This run uses the IHP SG13G2 PDK with a modified .lib file. The gates' delay, capacitance and power values were changed, so the results differ from those of the original IHP SG13G2. The other PDK files (.lef, .gds, wire RC) are unchanged.

## config.mk

```make
export PLATFORM = ihp-sg13g2
export DESIGN_NAME = tap_counter
export DESIGN_NICKNAME = d
export VERILOG_FILES = /design/src/rtl/tap_counter_pkg.sv /design/src/rtl/tap_counter_gap_timer.sv /design/src/rtl/tap_counter.sv
export SDC_FILE = /design/constraint.sdc
export NUM_CORES = 1
export LEC_CHECK = 0
export ABC_CLOCK_PERIOD_IN_PS = 4150
export BUFFER_PORTS_ARGS = -buffer_cell sg13g2_buf_2
export CAP_MARGIN = 20
export CORE_UTILIZATION = 50
export DETAILED_ROUTE_END_ITERATION = 6
export LIB_FILES = /design/modified/sg13g2_stdcell_typ_1p20V_25C.lib
export PLACE_DENSITY = 0.68
export SLEW_MARGIN = 10
export SYNTH_ARGS = -nofsm -noshare
export SYNTH_HDL_FRONTEND = slang
export SYNTH_SLANG_ARGS = --single-unit
export TNS_END_PERCENT = 20
```

## constraint.sdc

```tcl
create_clock -name clk -period 4.15 [get_ports clk]
set_clock_uncertainty 0.1 [all_clocks]
set_input_delay 0.6225 -clock clk [delete_from_list [all_inputs] [get_ports clk]]
set_output_delay 0.6225 -clock clk [all_outputs]
set_load 0.02 [all_outputs]
```

## src/rtl/tap_counter_pkg.sv

```systemverilog
// Shared types and default tuning for the tap-gesture counter and the mode logic that consumes it.
package tap_pkg;

    typedef enum logic [1:0] {
        IDLE     = 2'd0,
        COUNTING = 2'd1,
        EMIT     = 2'd2
    } tap_state_t;

    localparam int TAP_GAP_CYCLES_DEF = 2_000_000;
    localparam int TAP_MAX_TAPS_DEF   = 4;

endpackage

```

## src/rtl/tap_counter_gap_timer.sv

```systemverilog
// Idle-gap timer: counts cycles since the last restart and flags the final cycle of the window.
module gap_timer #(
    parameter int GAP_CYCLES = 2_000_000
) (
    input  logic clk,
    input  logic rst_n,
    input  logic restart,
    input  logic run,
    output logic expire
);

    localparam int TW = $clog2(GAP_CYCLES);
    localparam logic [TW-1:0] LAST = TW'(GAP_CYCLES - 1);

    logic [TW-1:0] cnt_q;

    // Saturates at LAST so it can never wrap back into the window.
    always_ff @(posedge clk or negedge rst_n) begin
        if (!rst_n) begin
            cnt_q <= '0;
        end else if (restart) begin
            cnt_q <= '0;
        end else if (run && (cnt_q != LAST)) begin
            cnt_q <= cnt_q + TW'(1);
        end else begin
            cnt_q <= cnt_q;
        end
    end

    assign expire = run && (cnt_q == LAST);

endmodule

```

## src/rtl/tap_counter.sv

```systemverilog
// Groups debounced press pulses into tap gestures and emits one registered result strobe per gesture.
module tap_counter
    import tap_pkg::*;
#(
    parameter int GAP_CYCLES = TAP_GAP_CYCLES_DEF,
    parameter int MAX_TAPS   = TAP_MAX_TAPS_DEF,
    parameter int CNT_W      = $clog2(MAX_TAPS + 1)
) (
    input  logic             clk,
    input  logic             rst_n,
    input  logic             press_pulse,
    output logic             tap_valid,
    output logic [CNT_W-1:0] tap_count,
    output logic             busy
);

    tap_state_t       state_q;
    logic [CNT_W-1:0] count_q;
    logic             pending_q;
    logic             tap_valid_q;
    logic [CNT_W-1:0] tap_count_q;
    logic             busy_q;
    logic             run_s;
    logic             restart_s;
    logic             expire_s;

    assign run_s     = (state_q == COUNTING);
    assign restart_s = (state_q != COUNTING) || press_pulse;

    gap_timer #(
        .GAP_CYCLES(GAP_CYCLES)
    ) u_gap_timer (
        .clk    (clk),
        .rst_n  (rst_n),
        .restart(restart_s),
        .run    (run_s),
        .expire (expire_s)
    );

    // Gesture FSM with registered strobe, count and busy outputs.
    // A press landing on the expiry edge closes the old gesture first and is replayed from EMIT.
    always_ff @(posedge clk or negedge rst_n) begin
        if (!rst_n) begin
            state_q     <= IDLE;
            count_q     <= '0;
            pending_q   <= 1'b0;
            tap_valid_q <= 1'b0;
            tap_count_q <= '0;
            busy_q      <= 1'b0;
        end else begin
            tap_valid_q <= 1'b0;
            case (state_q)
                IDLE: begin
                    pending_q <= 1'b0;
                    if (press_pulse) begin
                        state_q <= COUNTING;
                        count_q <= CNT_W'(1);
                        busy_q  <= 1'b1;
                    end else begin
                        state_q <= IDLE;
                        busy_q  <= 1'b0;
                    end
                end
                COUNTING: begin
                    if (expire_s) begin
                        state_q     <= EMIT;
                        pending_q   <= press_pulse;
                        tap_valid_q <= 1'b1;
                        tap_count_q <= count_q;
                        busy_q      <= 1'b0;
                    end else if (press_pulse) begin
                        if (count_q == CNT_W'(MAX_TAPS - 1)) begin
                            state_q     <= EMIT;
                            count_q     <= CNT_W'(MAX_TAPS);
                            tap_valid_q <= 1'b1;
                            tap_count_q <= CNT_W'(MAX_TAPS);
                            busy_q      <= 1'b0;
                        end else begin
                            count_q <= count_q + CNT_W'(1);
                        end
                    end else begin
                        state_q <= COUNTING;
                    end
                end
                EMIT: begin
                    pending_q <= 1'b0;
                    if (press_pulse || pending_q) begin
                        state_q <= COUNTING;
                        count_q <= CNT_W'(1);
                        busy_q  <= 1'b1;
                    end else begin
                        state_q <= IDLE;
                        count_q <= '0;
                        busy_q  <= 1'b0;
                    end
                end
                default: begin
                    state_q   <= IDLE;
                    count_q   <= '0;
                    pending_q <= 1'b0;
                    busy_q    <= 1'b0;
                end
            endcase
        end
    end

    assign tap_valid = tap_valid_q;
    assign tap_count = tap_count_q;
    assign busy      = busy_q;

endmodule
```

## ihp-sg13g2_excerpts/config.mk

```make
# Some lines of ihp-sg13g2/config.mk
# A value set with ?= is a default, which the design's own settings replace.
export DONT_USE_CELLS += \
sg13g2_lgcp_1 \
sg13g2_sighold \
sg13g2_slgcp_1 \
sg13g2_dfrbp_2
export MIN_ROUTING_LAYER    ?= Metal2
export MAX_ROUTING_LAYER    ?= Metal5
```

## ihp-sg13g2_excerpts/tech.lef

```lef
# Some lines of ihp-sg13g2/lef/sg13g2_tech.lef
LAYER Metal2
  TYPE ROUTING ;
  DIRECTION VERTICAL ;
  PITCH 0.48 ;
  WIDTH 0.20 ;
END Metal2
LAYER Metal3
  TYPE ROUTING ;
  DIRECTION HORIZONTAL ;
  PITCH 0.42 ;
  WIDTH 0.20 ;
END Metal3
LAYER Metal4
  TYPE ROUTING ;
  DIRECTION VERTICAL ;
  PITCH 0.48 ;
  WIDTH 0.20 ;
END Metal4
LAYER Metal5
  TYPE ROUTING ;
  DIRECTION HORIZONTAL ;
  PITCH 0.42 ;
  WIDTH 0.20 ;
END Metal5
# Some lines of ihp-sg13g2/lef/sg13g2_stdcell.lef
SITE CoreSite
  CLASS CORE ;
  SIZE 0.48 BY 3.78 ;
END CoreSite
```

## ihp-sg13g2_excerpts/setRC.tcl

```tcl
# Some lines of ihp-sg13g2/setRC.tcl
# kohm/um and pF/um, for estimates until the routed wires are extracted.
set_layer_rc -layer Metal2 -resistance 2.53519E-03 -capacitance 1.69121E-04
set_layer_rc -layer Metal3 -resistance 1.54329E-03 -capacitance 1.82832E-04
set_layer_rc -layer Metal4 -resistance 6.31424E-04 -capacitance 1.66454E-04
set_layer_rc -layer Metal5 -resistance 6.84051E-04 -capacitance 8.57431E-05
set_wire_rc -signal -resistance 2.07259E-03 -capacitance 1.73072E-04
set_wire_rc -clock -resistance 2.48603E-03 -capacitance 1.44812E-04
```

## ihp-sg13g2_excerpts/modified/cells.lib

```liberty
/* Modified .lib (not the original IHP SG13G2 values) */
/* An excerpt, not the whole library; the values are the modified ones that the flow read. It holds,
   for a selection of cell families, the type with the most total area after synthesis of run 1. It
   also covers part of the worst setup path after synthesis of run 1. Delay tables are given for
   some arcs of that path, cut to the rows and columns near its slews and loads. The other tables
   are samples, cut to their first index points. Other cells, attributes and tables are omitted. */
/* /design/modified/sg13g2_stdcell_typ_1p20V_25C.lib (modified) */
library (sg13g2_stdcell_typ_1p20V_25C) {
  delay_model : table_lookup;
  capacitive_load_unit (1,pf);
  leakage_power_unit : "1pW";
  time_unit : "1ns";
  voltage_unit : "1V";
  nom_voltage : 1.2;
  power_lut_template (POWER_7x7ds1) {
    variable_1 : input_transition_time;
    variable_2 : total_output_net_capacitance;
  }
  lu_table_template (TIMING_DELAY_7x7ds1) {
    variable_1 : input_net_transition;
    variable_2 : total_output_net_capacitance;
  }
  power_lut_template (passive_POWER_7x1ds1) {
    variable_1 : input_transition_time;
  }
  cell (sg13g2_a21oi_1) {
    area : 9.072;
    cell_leakage_power : 167.136;
    pin (Y) {
      direction : "output";
      function : "!((A1*A2)+B1)";
      timing () {
        related_pin : "A1";
        timing_sense : negative_unate;
        timing_type : combinational;
        cell_rise (TIMING_DELAY_7x7ds1) {
          index_1 ("0.0186, 0.0966, 0.174");
          index_2 ("0.001, 0.0234");
          values ( \
            "0.0361209, 0.137601", \
            "0.0559388, 0.162595", \
            "0.0667872, 0.183608" \
          );
        }
      }
    }
    pin (A1) {
      direction : "input";
      capacitance : 0.00298378;
    }
    pin (A2) {
      direction : "input";
      capacitance : 0.003019;
    }
    pin (B1) {
      direction : "input";
      capacitance : 0.00284951;
    }
  }
  cell (sg13g2_and2_1) {
    area : 9.072;
    cell_leakage_power : 194.03;
    pin (X) {
      direction : "output";
      function : "(A*B)";
      timing () {
        related_pin : "A";
        timing_sense : positive_unate;
        timing_type : combinational;
        cell_rise (TIMING_DELAY_7x7ds1) {
          index_1 ("0.0966, 0.174");
          index_2 ("0.001, 0.0234");
          values ( \
            "0.0827292, 0.141326", \
            "0.100473, 0.159764" \
          );
        }
      }
    }
    pin (A) {
      direction : "input";
      capacitance : 0.00226288;
    }
    pin (B) {
      direction : "input";
      capacitance : 0.00225715;
    }
  }
  cell (sg13g2_buf_1) {
    area : 7.2576;
    cell_leakage_power : 111.42;
    pin (X) {
      direction : "output";
      function : "A";
      timing () {
        related_pin : "A";
        timing_sense : positive_unate;
        timing_type : combinational;
        cell_rise (TIMING_DELAY_7x7ds1) {
          index_1 ("0.0186, 0.0966");
          index_2 ("0.0234, 0.039");
          values ( \
            "0.136072, 0.187491", \
            "0.176089, 0.227592" \
          );
        }
      }
    }
    pin (A) {
      direction : "input";
      capacitance : 0.00176544;
    }
  }
  cell (sg13g2_dfrbpq_1) {
    area : 48.9888;
    cell_leakage_power : 857.667;
    pin (Q) {
      direction : "output";
      function : "IQ";
      timing () {
        related_pin : "CLK";
        timing_sense : non_unate;
        timing_type : rising_edge;
        cell_rise (TIMING_DELAY_7x7ds1) {
          index_1 ("0.0186, 0.0966, 0.174");
          index_2 ("0.001, 0.0234");
          values ( \
            "0.135991, 0.192754", \
            "0.168678, 0.225941", \
            "0.19101, 0.248168" \
          );
        }
      }
    }
    pin (CLK) {
      direction : "input";
      capacitance : 0.00252041;
      internal_power () {
        rise_power (passive_POWER_7x1ds1) {
          index_1 ("0.0186, 0.0966, 0.174");
          values ( \
            "0.017233, 0.0166304, 0.0166716" \
          );
        }
      }
    }
    pin (D) {
      direction : "input";
      capacitance : 0.00129185;
    }
    pin (RESET_B) {
      direction : "input";
      capacitance : 0.00462886;
    }
    ff (IQ,IQN) {
      clear : "RESET_B'";
      clocked_on : "CLK";
      next_state : "D";
    }
  }
  cell (sg13g2_inv_1) {
    area : 5.4432;
    cell_leakage_power : 90.0946;
    pin (Y) {
      direction : "output";
      function : "!(A)";
      timing () {
        related_pin : "A";
        timing_sense : negative_unate;
        timing_type : combinational;
        cell_rise (TIMING_DELAY_7x7ds1) {
          index_1 ("0.0186, 0.0966");
          index_2 ("0.001, 0.0234, 0.039");
          values ( \
            "0.0162461, 0.0670686, 0.101228", \
            "0.0314684, 0.100629, 0.13615" \
          );
        }
      }
    }
    pin (A) {
      direction : "input";
      capacitance : 0.00226529;
    }
  }
  cell (sg13g2_mux2_1) {
    area : 18.144;
    cell_leakage_power : 300.534;
    pin (X) {
      direction : "output";
      function : "(!S*A0)+(S*A1)";
      timing () {
        related_pin : "A1";
        timing_sense : positive_unate;
        timing_type : combinational;
        cell_rise (TIMING_DELAY_7x7ds1) {
          index_1 ("0.0186, 0.0966");
          index_2 ("0.001, 0.0234");
          values ( \
            "0.0806351, 0.160428", \
            "0.116499, 0.198076" \
          );
        }
      }
    }
    pin (A0) {
      direction : "input";
      capacitance : 0.00255811;
    }
    pin (A1) {
      direction : "input";
      capacitance : 0.00265384;
    }
    pin (S) {
      direction : "input";
      capacitance : 0.00464629;
    }
  }
  cell (sg13g2_nand2_1) {
    area : 7.2576;
    cell_leakage_power : 89.3702;
    pin (Y) {
      direction : "output";
      function : "!(A*B)";
    }
    pin (A) {
      direction : "input";
      capacitance : 0.00288593;
    }
    pin (B) {
      direction : "input";
      capacitance : 0.00297812;
    }
  }
  cell (sg13g2_nand2b_1) {
    area : 9.072;
    pin (Y) {
      direction : "output";
      function : "!(!A_N*B)";
      timing () {
        related_pin : "A_N";
        timing_sense : positive_unate;
        timing_type : combinational;
        cell_fall (TIMING_DELAY_7x7ds1) {
          index_1 ("0.0186, 0.0966, 0.174, 0.3294");
          index_2 ("0.001, 0.0234, 0.039");
          values ( \
            "0.0714213, 0.180902, 0.253952", \
            "0.108138, 0.218295, 0.291521", \
            "0.130918, 0.241413, 0.314641", \
            "0.162622, 0.274365, 0.347873" \
          );
        }
      }
      timing () {
        related_pin : "B";
        timing_sense : negative_unate;
        timing_type : combinational;
        cell_rise (TIMING_DELAY_7x7ds1) {
          index_1 ("0.0966, 0.174");
          index_2 ("0.001, 0.0234, 0.039");
          values ( \
            "0.0596667, 0.152564, 0.203297", \
            "0.0754374, 0.192066, 0.248461" \
          );
        }
      }
    }
    pin (A_N) {
      direction : "input";
      capacitance : 0.00224218;
    }
    pin (B) {
      direction : "input";
      capacitance : 0.00302537;
    }
  }
  cell (sg13g2_nand3b_1) {
    area : 12.7008;
    pin (Y) {
      direction : "output";
      function : "!(!A_N*B*C)";
      timing () {
        related_pin : "B";
        timing_sense : negative_unate;
        timing_type : combinational;
        cell_fall (TIMING_DELAY_7x7ds1) {
          index_1 ("0.0186, 0.0966");
          index_2 ("0.001, 0.0234, 0.039");
          values ( \
            "0.0641039, 0.219359, 0.325749", \
            "0.0923718, 0.25757, 0.364489" \
          );
        }
      }
    }
    pin (A_N) {
      direction : "input";
      capacitance : 0.00222256;
    }
    pin (B) {
      direction : "input";
      capacitance : 0.00297309;
    }
    pin (C) {
      direction : "input";
      capacitance : 0.00298984;
    }
  }
  cell (sg13g2_nor2_1) {
    area : 7.2576;
    cell_leakage_power : 110.288;
    pin (Y) {
      direction : "output";
      function : "!(A+B)";
      timing () {
        related_pin : "A";
        timing_sense : negative_unate;
        timing_type : combinational;
        cell_rise (TIMING_DELAY_7x7ds1) {
          index_1 ("0.0186, 0.0966");
          index_2 ("0.001, 0.0234");
          values ( \
            "0.0423674, 0.174646", \
            "0.0662667, 0.20608" \
          );
        }
      }
      internal_power () {
        related_pin : "B";
        rise_power (POWER_7x7ds1) {
          index_1 ("0.0186, 0.0966, 0.174");
          index_2 ("0.001, 0.0234");
          values ( \
            "0.0021685, 0.0025741", \
            "0.00208752, 0.0023282", \
            "0.00223711, 0.00230673" \
          );
        }
      }
    }
    pin (A) {
      direction : "input";
      capacitance : 0.00291905;
    }
    pin (B) {
      direction : "input";
      capacitance : 0.0028023;
    }
  }
  cell (sg13g2_o21ai_1) {
    area : 9.072;
    cell_leakage_power : 139.304;
    pin (Y) {
      direction : "output";
      function : "!((A1+A2)*B1)";
      timing () {
        related_pin : "A1";
        timing_sense : negative_unate;
        timing_type : combinational;
        cell_rise (TIMING_DELAY_7x7ds1) {
          index_1 ("0.0186, 0.0966");
          index_2 ("0.001, 0.0234, 0.039");
          values ( \
            "0.0461206, 0.154303, 0.228379", \
            "0.0657903, 0.176662, 0.250934" \
          );
        }
      }
    }
    pin (A1) {
      direction : "input";
      capacitance : 0.00340527;
    }
    pin (A2) {
      direction : "input";
      capacitance : 0.00337401;
    }
    pin (B1) {
      direction : "input";
      capacitance : 0.00324173;
    }
  }
  cell (sg13g2_or2_1) {
    area : 9.072;
    cell_leakage_power : 137.874;
    pin (X) {
      direction : "output";
      function : "(A+B)";
      timing () {
        related_pin : "A";
        timing_sense : positive_unate;
        timing_type : combinational;
        cell_rise (TIMING_DELAY_7x7ds1) {
          index_1 ("0.0186, 0.0966, 0.174");
          index_2 ("0.001, 0.0234, 0.039");
          values ( \
            "0.0411477, 0.0893089, 0.121015", \
            "0.0682772, 0.11682, 0.148565", \
            "0.0857728, 0.134951, 0.166666" \
          );
        }
      }
    }
    pin (A) {
      direction : "input";
      capacitance : 0.001975;
    }
    pin (B) {
      direction : "input";
      capacitance : 0.0018377;
    }
  }
  cell (sg13g2_xor2_1) {
    area : 14.5152;
    cell_leakage_power : 284.618;
    pin (X) {
      direction : "output";
      function : "(A^B)";
      timing () {
        related_pin : "A";
        timing_sense : non_unate;
        timing_type : combinational;
        cell_rise (TIMING_DELAY_7x7ds1) {
          index_1 ("0.0186, 0.0966, 0.174");
          index_2 ("0.001, 0.0234, 0.039");
          values ( \
            "0.0522663, 0.169694, 0.250119", \
            "0.0777322, 0.199153, 0.27984", \
            "0.0933165, 0.223951, 0.305314" \
          );
        }
      }
      internal_power () {
        related_pin : "B";
        rise_power (POWER_7x7ds1) {
          index_1 ("0.0186, 0.0966");
          index_2 ("0.001, 0.0234, 0.039");
          values ( \
            "0.0109839, 0.0103367, 0.0100021", \
            "0.00990672, 0.00982091, 0.00960473" \
          );
        }
      }
    }
    pin (A) {
      direction : "input";
      capacitance : 0.00614744;
    }
    pin (B) {
      direction : "input";
      capacitance : 0.0054951;
    }
  }
}
```

Results with the modified .lib:
**After elaboration in Yosys (flattened, before gate mapping)**

Index checks and enable logic that the tools add are counted.

- Register bits after elaboration: 32
- Output and inout bits: 5
- Logic and storage cells: 62

- Multiplexer cells: 29
- Equal/unequal tests: 13
- Reduce and logical (&&, ||, !) cells: 11
- $add $sub $neg: 2

Operator list:

| operator | number |
|---|---|
| $mux W21 | 2 |
| $add A21 B1 Y21 const B | 1 |
| $eq A21 B21 Y1 const B | 1 |
| $mux W3 | 7 |
| $ne A21 B21 Y1 const B | 1 |
| $mux W1 | 14 |
| $pmux W3 S3 | 1 |
| $ne A2 B2 Y1 const B | 4 |
| $mux W2 | 3 |
| $ne A3 B3 Y1 const B | 2 |
| $pmux W2 S3 | 1 |
| $reduce_and A3 Y1 | 2 |
| $reduce_bool A2 Y1 | 3 |
| $ne A4 B4 Y1 const B | 1 |
| $add A3 B1 Y3 const B | 1 |
| $eq A3 B2 Y1 const B | 1 |
| $pmux W1 S3 | 1 |
| $eq A2 B1 Y1 const B | 1 |
| $eq A2 B2 Y1 const B | 1 |
| $logic_and A1 B1 Y1 | 2 |
| $logic_not A2 Y1 | 1 |
| $logic_or A1 B1 Y1 | 2 |
| $ne A2 B1 Y1 const B | 1 |
| $reduce_and A2 Y1 | 1 |

**Logic depth before layout (Yosys ltp)**

Gate-level depths: netlist of run 1.

- Depth after elaboration: 5
- Depth in mapped cells: 6
- Mapped depth without buffers: 5

**Cells and area by module**

A second synthesis of run 1 with hierarchy kept.

- Cells, all modules: 192
- Area, all modules: 3342.1 um^2

Modules (own cells, without submodules):

| module | area an instance (um^2) | cells each | times used |
|---|---|---|---|
| gap_timer | 2315.2 | 135 | 1 |
| tap_counter | 1026.9 | 57 | 1 |

**Least setup slack after synthesis of run 1**

No wires, ideal clock.

- Path kind: input port to flip-flop
- Start point: in press_pulse
- End point: reg tap_count_q[2] (netlist: tap_count[2])
- Data required time: 3.947 ns
- Setup time: 0.103 ns
- Setup slack: 2.588 ns
- Stages: 6
- Arrival time: 1.359 ns
- Path through: buf_1 > and2_1 > nand3b_1 > nand2b_1 > nand2b_1 > mux2_1

- Longest elaborated chain between the ends: 2

RTL lines:

| what | RTL line | source |
|---|---|---|
| start, declared | tap_counter.sv:11 | `input logic press_pulse,` |
| $reduce_bool A2 Y1 (no line) | n/a |  |
| $reduce_and A3 Y1 (no line) | n/a |  |
| end signal, assigned | tap_counter.sv:69 | `tap_count_q <= count_q;` |
| end signal, assigned | tap_counter.sv:76 | `tap_count_q <= CNT_W'(MAX_TAPS);` |
| end, declared | tap_counter.sv:21 | `logic [CNT_W-1:0] tap_count_q;` |

No other way between the ends.
A chain may end at the register's enable or synchronous reset.

**Worst setup path after layout of run 1**

- Start point: reg u_gap_timer.cnt_q[15]
- End point: reg count_q[0]

- Longest elaborated chain between the ends: 4

RTL lines:

| what | RTL line | source |
|---|---|---|
| start, declared | tap_counter_gap_timer.sv:15 | `logic [TW-1:0] cnt_q;` |
| start signal, assigned | tap_counter_gap_timer.sv:24 | `cnt_q <= cnt_q + TW'(1);` |
| start signal, assigned | tap_counter_gap_timer.sv:26 | `cnt_q <= cnt_q;` |
| $eq A21 B21 Y1 | tap_counter_gap_timer.sv:30 | `assign expire = run && (cnt_q == LAST);` |
| $logic_and A1 B1 Y1 | tap_counter_gap_timer.sv:30 |  |
| $ne A2 B2 Y1 (no line) | n/a |  |
| $reduce_and A3 Y1 (no line) | n/a |  |
| end signal, assigned | tap_counter.sv:74 | `count_q <= CNT_W'(MAX_TAPS);` |
| end signal, assigned | tap_counter.sv:79 | `count_q <= count_q + CNT_W'(1);` |
| end, declared | tap_counter.sv:18 | `logic [CNT_W-1:0] count_q;` |

No other way between the ends.

**Use of the excerpt's cells after synthesis of run 1**

Instances and area:

| cell | number | area of all instances (um^2) |
|---|---|---|
| dfrbpq_1 | 32 | 1567.6 |
| nor2_1 | 25 | 181.4 |
| xor2_1 | 8 | 116.1 |
| nand2_1 | 15 | 108.9 |
| a21oi_1 | 10 | 90.7 |
| o21ai_1 | 9 | 81.6 |
| and2_1 | 5 | 45.4 |
| nand2b_1 | 5 | 45.4 |
| nand3b_1 | 3 | 38.1 |
| mux2_1 | 2 | 36.3 |
| buf_1 | 4 | 29.0 |
| inv_1 | 5 | 27.2 |
| or2_1 | 3 | 27.2 |
| types not in the excerpt (18) | 56 | 615.1 |
| all cells | 182 | 3010.1 |

**Cell delays on the worst setup path before layout of run 1**

No wires, ideal clock.

- Path kind: input port to flip-flop
- Arrival at the input port: 0.6225 ns

Arc by arc:

| cell | timing arc | transitions | input transition (ns) | output load (pF) | cell delay (ns) |
|---|---|---|---|---|---|
| buf_1 | A to X | rise to rise | 0.0000 | 0.0257 | 0.1340 |
| and2_1 | A to X | rise to rise | 0.1330 | 0.0086 | 0.1111 |
| nand3b_1 | B to Y | rise to fall | 0.0430 | 0.0080 | 0.1222 |
| nand2b_1 | A_N to Y | fall to fall | 0.1076 | 0.0176 | 0.1932 |
| nand2b_1 | B to Y | fall to rise | 0.1415 | 0.0027 | 0.0769 |
| mux2_1 | A1 to X | rise to rise | 0.0564 | 0.0013 | 0.0990 |

- Arrival time: 1.3589 ns
- Data required time: 3.9467 ns
- Setup slack: 2.5878 ns

Results with the modified .lib:
==> run metrics, run 1 <==
Die Y 112.6 µm; Setup Fix Bufs, Post-CTS 0; Resized cells post-CTS 0; Root Driver buf_4; max-fanout violation count 0; post-synth top area share 0.5208; CTS H-tree lvls 3; Synth Instances 182; final setup fails 0; n_taps 0; post-DR vias/cell 6.685; Worst path top cell family by delay simple AND/OR/NAND/NOR gates; hold_buf cts 0; number of I/O port buffers 7; pwr dens 336.5 mW/mm²; CTS buffer count 9; Worst Path Required 4190 ps; worst hold path class reg -> reg; Post-Syn Area 0.003010 mm²; first-pass GRT wire length 7.977 mm; r2r startpoint u_gap_timer.cnt_q[15]; CTS tree done; core area 0.005842 mm²; synthesis-to-layout area growth 6.088%; maximum vdd drop 0.001973 V; post-synthesis cell type count 31; Final Max Slew Viols 0; WS Path Type reg -> reg; sequential-to-total area share from yosys stat 0.5208; CP bufs+invs 0; RSZ-0062 raised after global routing false; warnings from Yosys 1; fin util 0.5466; Detailed Routing Iterations Pass 1 4; CP arrival 1590 ps; Yosys top cell by area dfrbpq_1; relative slew slack 0.8251; largest net degree at the start of global routing 9; fin crit share 0.3743; die area 0.01268 mm²; syn_nets 185; Max Cap Viol 0; critical path's largest stage delay 380 ps; Residual DRC 0; Initial DRC Count 135; crit path max-delay cell type nor3_1; Final Hold Fails 0; initial antenna violation count 0; most frequent cells in the layout 32 x dfrbpq_1, 25 x nor2_1, 16 x nor3_1; CTS Sinks 32; Total Routing Usage GR 0.05735; dpl hpwl 3.471 mm; Tot Pwr 1.075 mW; final worst slack 2597 ps; nets 205; crit start category flop; crit path from u_gap_timer.cnt_q[15]; Synth Register Bits 32; outcome finished, final reports clean; vias in the first global route 1384; flop2flop setup slack 2600 ps; Worst-Margin Slew 438.6 ps; pre-CTS setup slack 2521 ps; I/O pins 8; Leak 184.8 nW; DRT Wirelength 4.734 mm; clock tree buffer depth 2; Die W 112.6 µm; Overflow after GRT 0; initial core utilization 0.5152; synth top area cells dfrbpq_1 52%, nor2_1 6.0%, nor3_1 4.8%, xor2_1 3.9%, nand2_1 3.6%; setup TNS 0 ps; syn avg cell area 16.54 µm²; crit path cell chain nor2b_1, nand4_1, nor3_1, mux2_1, a221oi_1; hold_sp count_q[2]; wire length per cell 23.67 µm; Clk Latency, worst-skew pair 250 ps; diode count 0; most common cell after layout, fill and taps aside dfrbpq_1; crit end category flop; Max Fclk 643.8 MHz; fin crit period 1553 ps; clk slew on worst S/H paths 40 ps; share of cells above drive strength 1 0.1050; row count 20; Antenna Nets Post-Route 0; via count 1337; Placer Congestion 0.4583; Worst Path Max Fanout 5
==> worst reg2reg max path: stages (launching register included) <==
cell,delay [ps]
dfrbpq_1,190
nor2b_1,120
nand4_1,290
nor3_1,380
mux2_1,260
a221oi_1,100
==> registers in the layout (all words and copies together) (netlist names) <==
name,cells
u_gap_timer.cnt_q,21
tap_valid,1
busy,1
state_q,2
count_q,3
pending_q,1
tap_count,3
==> layer usage <==
metal	routed length, µm	up-vias	part of all wire	global-route usage
Metal4	174	0	0.037	0.001910
Metal3	1960	42	0.41	0.08552
Metal1	-	688	-	-
Metal5	0	-	0	0
Metal2	2598	607	0.55	0.1501
==> metrics by stage <==
stage | hold slack, ps | cells | instance area (µm²)
after floorplan | 121.7 | 182 | 3010
after global placement | 147.7 | 191 | 3063
after detailed placement | 148.6 | 191 | 3063
after CTS | 159.0 | 200 | 3193
after global routing | 170.1 | 200 | 3193
final | 156.0 | 200 | 3193
==> path summary, 6_finish.rpt <==
path | cells after the start | end
min in group asynchronous | 1 | tap_count[2]
setup reg to reg | 5 | count_q[0]
hold / removal | 2 | count_q[2]
setup / recovery | 5 | count_q[0]
hold reg to reg | 2 | count_q[2]
max in group asynchronous | 4 | u_gap_timer.cnt_q[7]
==> layout make-up <==
| type | instances | area, µm² |
|---|---|---|
| Inverter | 6 | 38.10 |
| Sequential cell | 32 | 1568 |
| Timing Repair Buffer | 16 | 128.8 |
| Clock buffer | 9 | 130.6 |
| Fill cell | 339 | 2649 |
| Multi-Input combinational cell | 137 | 1328 |
==> synthesized netlist by cell type <==
cell type	number
buf_1	4
o21ai_1	9
nor2_2	1
buf_2	1
nor2_1	25
dfrbpq_1	32
a21o_1	1
and3_1	2
or3_1	1
inv_1	5
nor4_1	2
buf_4	1
nand3b_1	3
or3_2	1
a221oi_1	1
nand3_1	10
inv_4	1
nand2b_1	5
mux2_1	2
nand2_1	15
buf_8	1
and2_1	5
xor2_1	8
or2_1	3
or2_2	1
nor3_1	16
a21oi_1	10
nor4_2	1
nand4_1	10
xnor2_1	4
nor2b_1	1
==> where the power goes <==
group	switching [mW]	total, mW	internal [mW]
clock network	0.0645	0.188	0.123
logic	0.0654	0.119	0.0536
registers	0.0230	0.768	0.745
==> kinds of logic (layout without fill, tap and decap cells) <==
family,Yosys count,count (layout),share of synthesized area
AO/OA/AOI/OAI,21,21,0.06631
XOR/XNOR,12,12,0.05787
buffers and inverters,13,31,0.03797
flip-flops,32,32,0.5208
multiplexers,2,2,0.01206
AND/OR/NAND/NOR,102,102,0.3050
No activity file was read; power rests on OpenSTA's default activity.
==> run 2, diff against run 1 <==
Settings changed: ABC_AREA set to 1, ABC_CLOCK_PERIOD_IN_PS 4150 to 1500.
Clock period 4.15 ns to 1.5 ns, I/O delays scaled along.
Results with the modified .lib:
==> run metrics, run 2 <==
nets 229; Overflow after GRT 0; number of I/O port buffers 7; outcome finished, final reports clean; max reg flops 21; Die W 112.0 µm; Residual DRC 0; diode count 0; Initial DRC Count 102; top-count cell post-synth dfrbpq_1; pwr dens 906.7 mW/mm²; sequential-to-total area share from yosys stat 0.5294; worst reg-to-reg path cell count 8; synthesis-to-layout area growth 8.762%; Synth top cells by count 32 x dfrbpq_1, 31 x inv_1, 29 x o21ai_1, 25 x nor2_1, 19 x nand2_1; syn_nets 202; synth top area cells dfrbpq_1 53%, o21ai_1 8.9%, nor2_1 6.1%, inv_1 5.7%, nand2_1 4.7%; crit start category flop; crit end category flop; die area 0.01253 mm²; Final Hold Fails 0; setup TNS 0 ps; syn avg cell area 14.88 µm²; hold_buf cts 0; clock tree buffer depth 2; fin crit period 1273 ps; most frequent cells in the layout 32 x dfrbpq_1, 31 x inv_1, 29 x o21ai_1; max-fanout violation count 0; post-synth top area share 0.5294; Post-Syn Area 0.002961 mm²; Worst Path Max Fanout 7; CTS H-tree lvls 3; ys flop type dfrbpq_1; Synth Instances 199; Yosys top cell by area dfrbpq_1; WS Path Type reg -> reg; post-synthesis cell type count 21; dpl hpwl 3.514 mm; Setup Fix Bufs, Post-CTS 0; largest net degree at the start of global routing 9; Resized cells post-CTS 0; clk slew on worst S/H paths 40 ps; warnings from Yosys 1; Max Cap Viol 0; R2R Path End u_gap_timer.cnt_q[2]; post-DR vias/cell 5.951; fin crit share 0.8486; most common cell after layout, fill and taps aside dfrbpq_1; Clk Latency, worst-skew pair 250 ps; share of cells above drive strength 1 0.1473; relative slew slack 0.8882; CP arrival 1320 ps; RSZ-0062 raised after global routing false; core area 0.005481 mm²; row count 19; CTS Sinks 32; CTS tree done; Antenna Nets Post-Route 0; DRT Wirelength 4.491 mm; Worst-Margin Slew 280.5 ps; initial core utilization 0.5402; initial antenna violation count 0; worst hold path class in -> async; Worst Path Required 1540 ps; Tot Pwr 2.920 mW; n_taps 0; final setup fails 0; r2r startpoint state_q[0]; via count 1333; maximum vdd drop 0.006566 V; WHS 76.38 ps; Max Fclk 785.6 MHz; register bank with the most flops u_gap_timer.cnt_q; Final Max Slew Viols 0; flop2flop setup slack 230 ps; Total Routing Usage GR 0.05620; Placer Congestion 0.4594; first-pass GRT wire length 7.668 mm; Leak 166.1 nW; CTS buffer count 9; Synth Register Bits 32; vias in the first global route 1355; Die Y 112.0 µm; Detailed Routing Iterations Pass 1 4; wire length per cell 20.05 µm; Root Driver buf_4; I/O pins 8
## run 2: changes by cell type after synthesis, sizes merged, moves of 4 or more
cell / before / now
a21oi: 10 / 15
and2: 5 / 1
buf: 7 / 1
inv: 6 / 31
nand2: 15 / 29
nand4: 10 / 3
nor3: 16 / 12
o21ai: 9 / 29
xor2: 8 / 0
## run 2: worst max-delay path by stage
stage / start / endpoint / slack [ps] / depth (start not counted)
floorplan: u_gap_timer.cnt_q[18] / count_q[0] / 420 / 8
global placement: u_gap_timer.cnt_q[4] / u_gap_timer.cnt_q[17] / 250 / 7
detailed placement: u_gap_timer.cnt_q[4] / u_gap_timer.cnt_q[17] / 230 / 7
CTS: u_gap_timer.cnt_q[4] / u_gap_timer.cnt_q[16] / 220 / 7
global route: u_gap_timer.cnt_q[4] / u_gap_timer.cnt_q[16] / 60 / 7
finish: state_q[0] / u_gap_timer.cnt_q[2] / 230 / 8
## run 2: per-stage QoR
step / utilization / setup WS, ps / instances / instance area [µm²]
after floorplan: - / 424.1 / 199 / 2961
after global placement: 0.5637 / 249.8 / 215 / 3090
after detailed placement: 0.5637 / 230.4 / 215 / 3090
after CTS: 0.5876 / 222.9 / 224 / 3221
after global routing: 0.5876 / 62.12 / 224 / 3221
final: 0.5876 / 227.1 / 224 / 3221
## run 2: cells by family after synthesis
kind of cell | synth area share
buffers and inverters | 0.05944
and+or+nand+nor | 0.2678
xor gates and xnor gates | 0.004902
AOI/OAI and AO/OA | 0.1385
DFF | 0.5294
## run 2: power by group
| part | internal [mW] | switching, mW | total, mW |
|---|---|---|---|
| clock network | 0.340 | 0.172 | 0.512 |
| registers | 2.03 | 0.0500 | 2.08 |
| logic | 0.126 | 0.201 | 0.327 |
## run 2: routing by layer
metal | up-vias | global-route usage | wire length [µm]
Metal5 | - | 0 | 0
Metal4 | 0 | 0 | 69
Metal3 | 15 | 0.09449 | 2043
Metal2 | 587 | 0.1349 | 2378
Metal1 | 731 | - | -
## run 2: area by class of cell
| class | count | area, µm² |
|---|---|---|
| clock buffer | 9 | 130.6 |
| fill | 286 | 2261 |
| inverter | 31 | 168.7 |
| multi-input combinational | 135 | 1217 |
| sequential | 32 | 1568 |
| timing repair buffer | 17 | 136.1 |
## run 2: worst max-delay path, stage by stage, from the launching register on
cell      delay, ps
dfrbpq_1        170
inv_1            30
nor2_1          200
inv_1           110
nor3_1          110
nand3_1         120
nor2_1          120
nand2_2         160
o21ai_1          50
==> run 3, diff against run 2 <==
Settings changed: ABC_CLOCK_PERIOD_IN_PS 1500 to 1200.
Clock period 1.5 ns to 1.2 ns, I/O delays scaled along.
Results with the modified .lib:
==> run metrics, run 3 (synthesized netlist as in run 2, its figures left out) <==
Placed Area 0.003133 mm²; Die W 112.0 µm; setup TNS -16.13 ps; Die Y 112.0 µm; Residual DRC 0; R2R Path End u_gap_timer.cnt_q[14]; Detailed Routing Iterations Pass 1 4; worst hold path class in -> reg; Root Driver buf_4; Clk Latency, worst-skew pair 250 ps; Worst Hold Depth 3; relative slew slack 0.9108; max reg flops 21; first-pass GRT wire length 8.402 mm; initial core utilization 0.5402; Max Cap Viol 0; RSZ-0062 raised after global routing true; outcome finished with violations; crit end category flop; register bank with the most flops u_gap_timer.cnt_q; hold_buf cts 0; flop2flop setup slack -20 ps; r2r startpoint u_gap_timer.cnt_q[3]; CP arrival 1270 ps; clk slew on worst S/H paths 40 ps; most common cell after layout, fill and taps aside inv_1; hold_sp press_pulse; initial antenna violation count 0; Hold EP pending_q; via count 1495; Final Hold Fails 0; WS Path Type reg -> reg; failing checks negative setup slack; most frequent cells in the layout 30 x inv_1, 29 x o21ai_1, 26 x dfrbpq_1; diode count 0; n_taps 0; Final Max Slew Viols 0; crit start category flop; Total Routing Usage GR 0.06216; crit path from u_gap_timer.cnt_q[3]; pwr dens 1080 mW/mm²; CTS Sinks 32; final worst slack -15.94 ps; row count 19; synthesis-to-layout area growth 16.42%; nets 249; final setup fails 2; CTS buffer count 9; max-fanout violation count 0; final design area excluding fillers 0.003447 mm²; I/O pins 8; maximum vdd drop 0.009886 V; Antenna Nets Post-Route 0; Overflow after GRT 0; clock tree buffer depth 2; Initial DRC Count 123; core area 0.005481 mm²; DRT Wirelength 5.325 mm; Max Fclk 822.4 MHz; worst reg-to-reg path cell count 7; largest net degree at the start of global routing 9; share of cells above drive strength 1 0.2295; fin crit period 1216 ps; post-DR vias/cell 6.127; Placer Congestion 0.4590; dpl hpwl 3.685 mm; Leak 151.8 nW; wire length per cell 21.82 µm; CTS H-tree lvls 3; Worst Path Max Fanout 4; Worst-Margin Slew 223.6 ps; vias in the first global route 1438; CTS tree done; fin crit share 1.013; die area 0.01253 mm²; Worst Path Required 1250 ps; number of I/O port buffers 7
[run 3: cell count changes in the layout (fill, tap and decap cells not counted), moves of 4 or more]
cell      before  now
dfrbpq_2       0    6
nand2_2       10   14
dfrbpq_1      32   26
nor2_1        25   21
buf_2          7   12
nor2_2         3    7
buf_1         10   24
nand2_1       19   15
[run 3: repair_timing]
action                                 CTS  global route
resized for setup                        0            20
setup buffers                            0            15
endpoints found under the hold margin    0             0
setup endpoints to repair                0            30
[run 3: per-stage QoR]
stage	utilization	setup WS (ps)	std cells	hold slack, ps	power [mW]
floorplan	-	124.1	199	120.0	2.875
global route	0.6289	-70.94	244	0.1329	3.857
finish	0.6289	-15.94	244	20.85	3.722
detailed placement	0.5717	34.02	220	130.6	3.049
CTS	0.5955	15.06	229	9.770	3.688
global placement	0.5717	48.97	220	129.7	3.029
[run 3: routing by layer]
layer	wire, µm	global-route usage	up-vias
Metal5	0	0	-
Metal4	210	0	0
Metal3	2073	0.09710	44
Metal2	3041	0.1591	678
Metal1	-	-	773
[run 3: worst max path at each step]
stage,endpoint,slack [ps],cells past startpoint
floorplan,count_q[0],120,8
global placement,tap_count[1],50,8
detailed placement,pending_q,30,7
CTS,tap_count[0],20,7
global route,u_gap_timer.cnt_q[14],-70,7
finish,u_gap_timer.cnt_q[14],-20,7
[run 3: cell type report]
| cell class | count | area (µm²) |
|---|---|---|
| Sequential cell | 32 | 1579 |
| Clock buffer | 9 | 130.6 |
| Inverter | 31 | 170.6 |
| Timing Repair Buffer | 37 | 306.6 |
| Fill cell | 295 | 2034 |
| Multi-Input combinational cell | 135 | 1261 |
[run 3: report_power, final]
group	internal, mW	switching (mW)	total [mW]
Combinational	0.185	0.276	0.461
Sequential	2.55	0.0638	2.61
Clock	0.426	0.225	0.650
Total	3.16	0.565	3.72
[run 3: worst max-delay path, stage by stage, from the launching register on]
cell	delay [ps]
dfrbpq_2	180
nand2_2	60
or2_1	90
nor3_2	200
nand2_2	150
nor3_2	170
buf_1	130
nor3_1	40
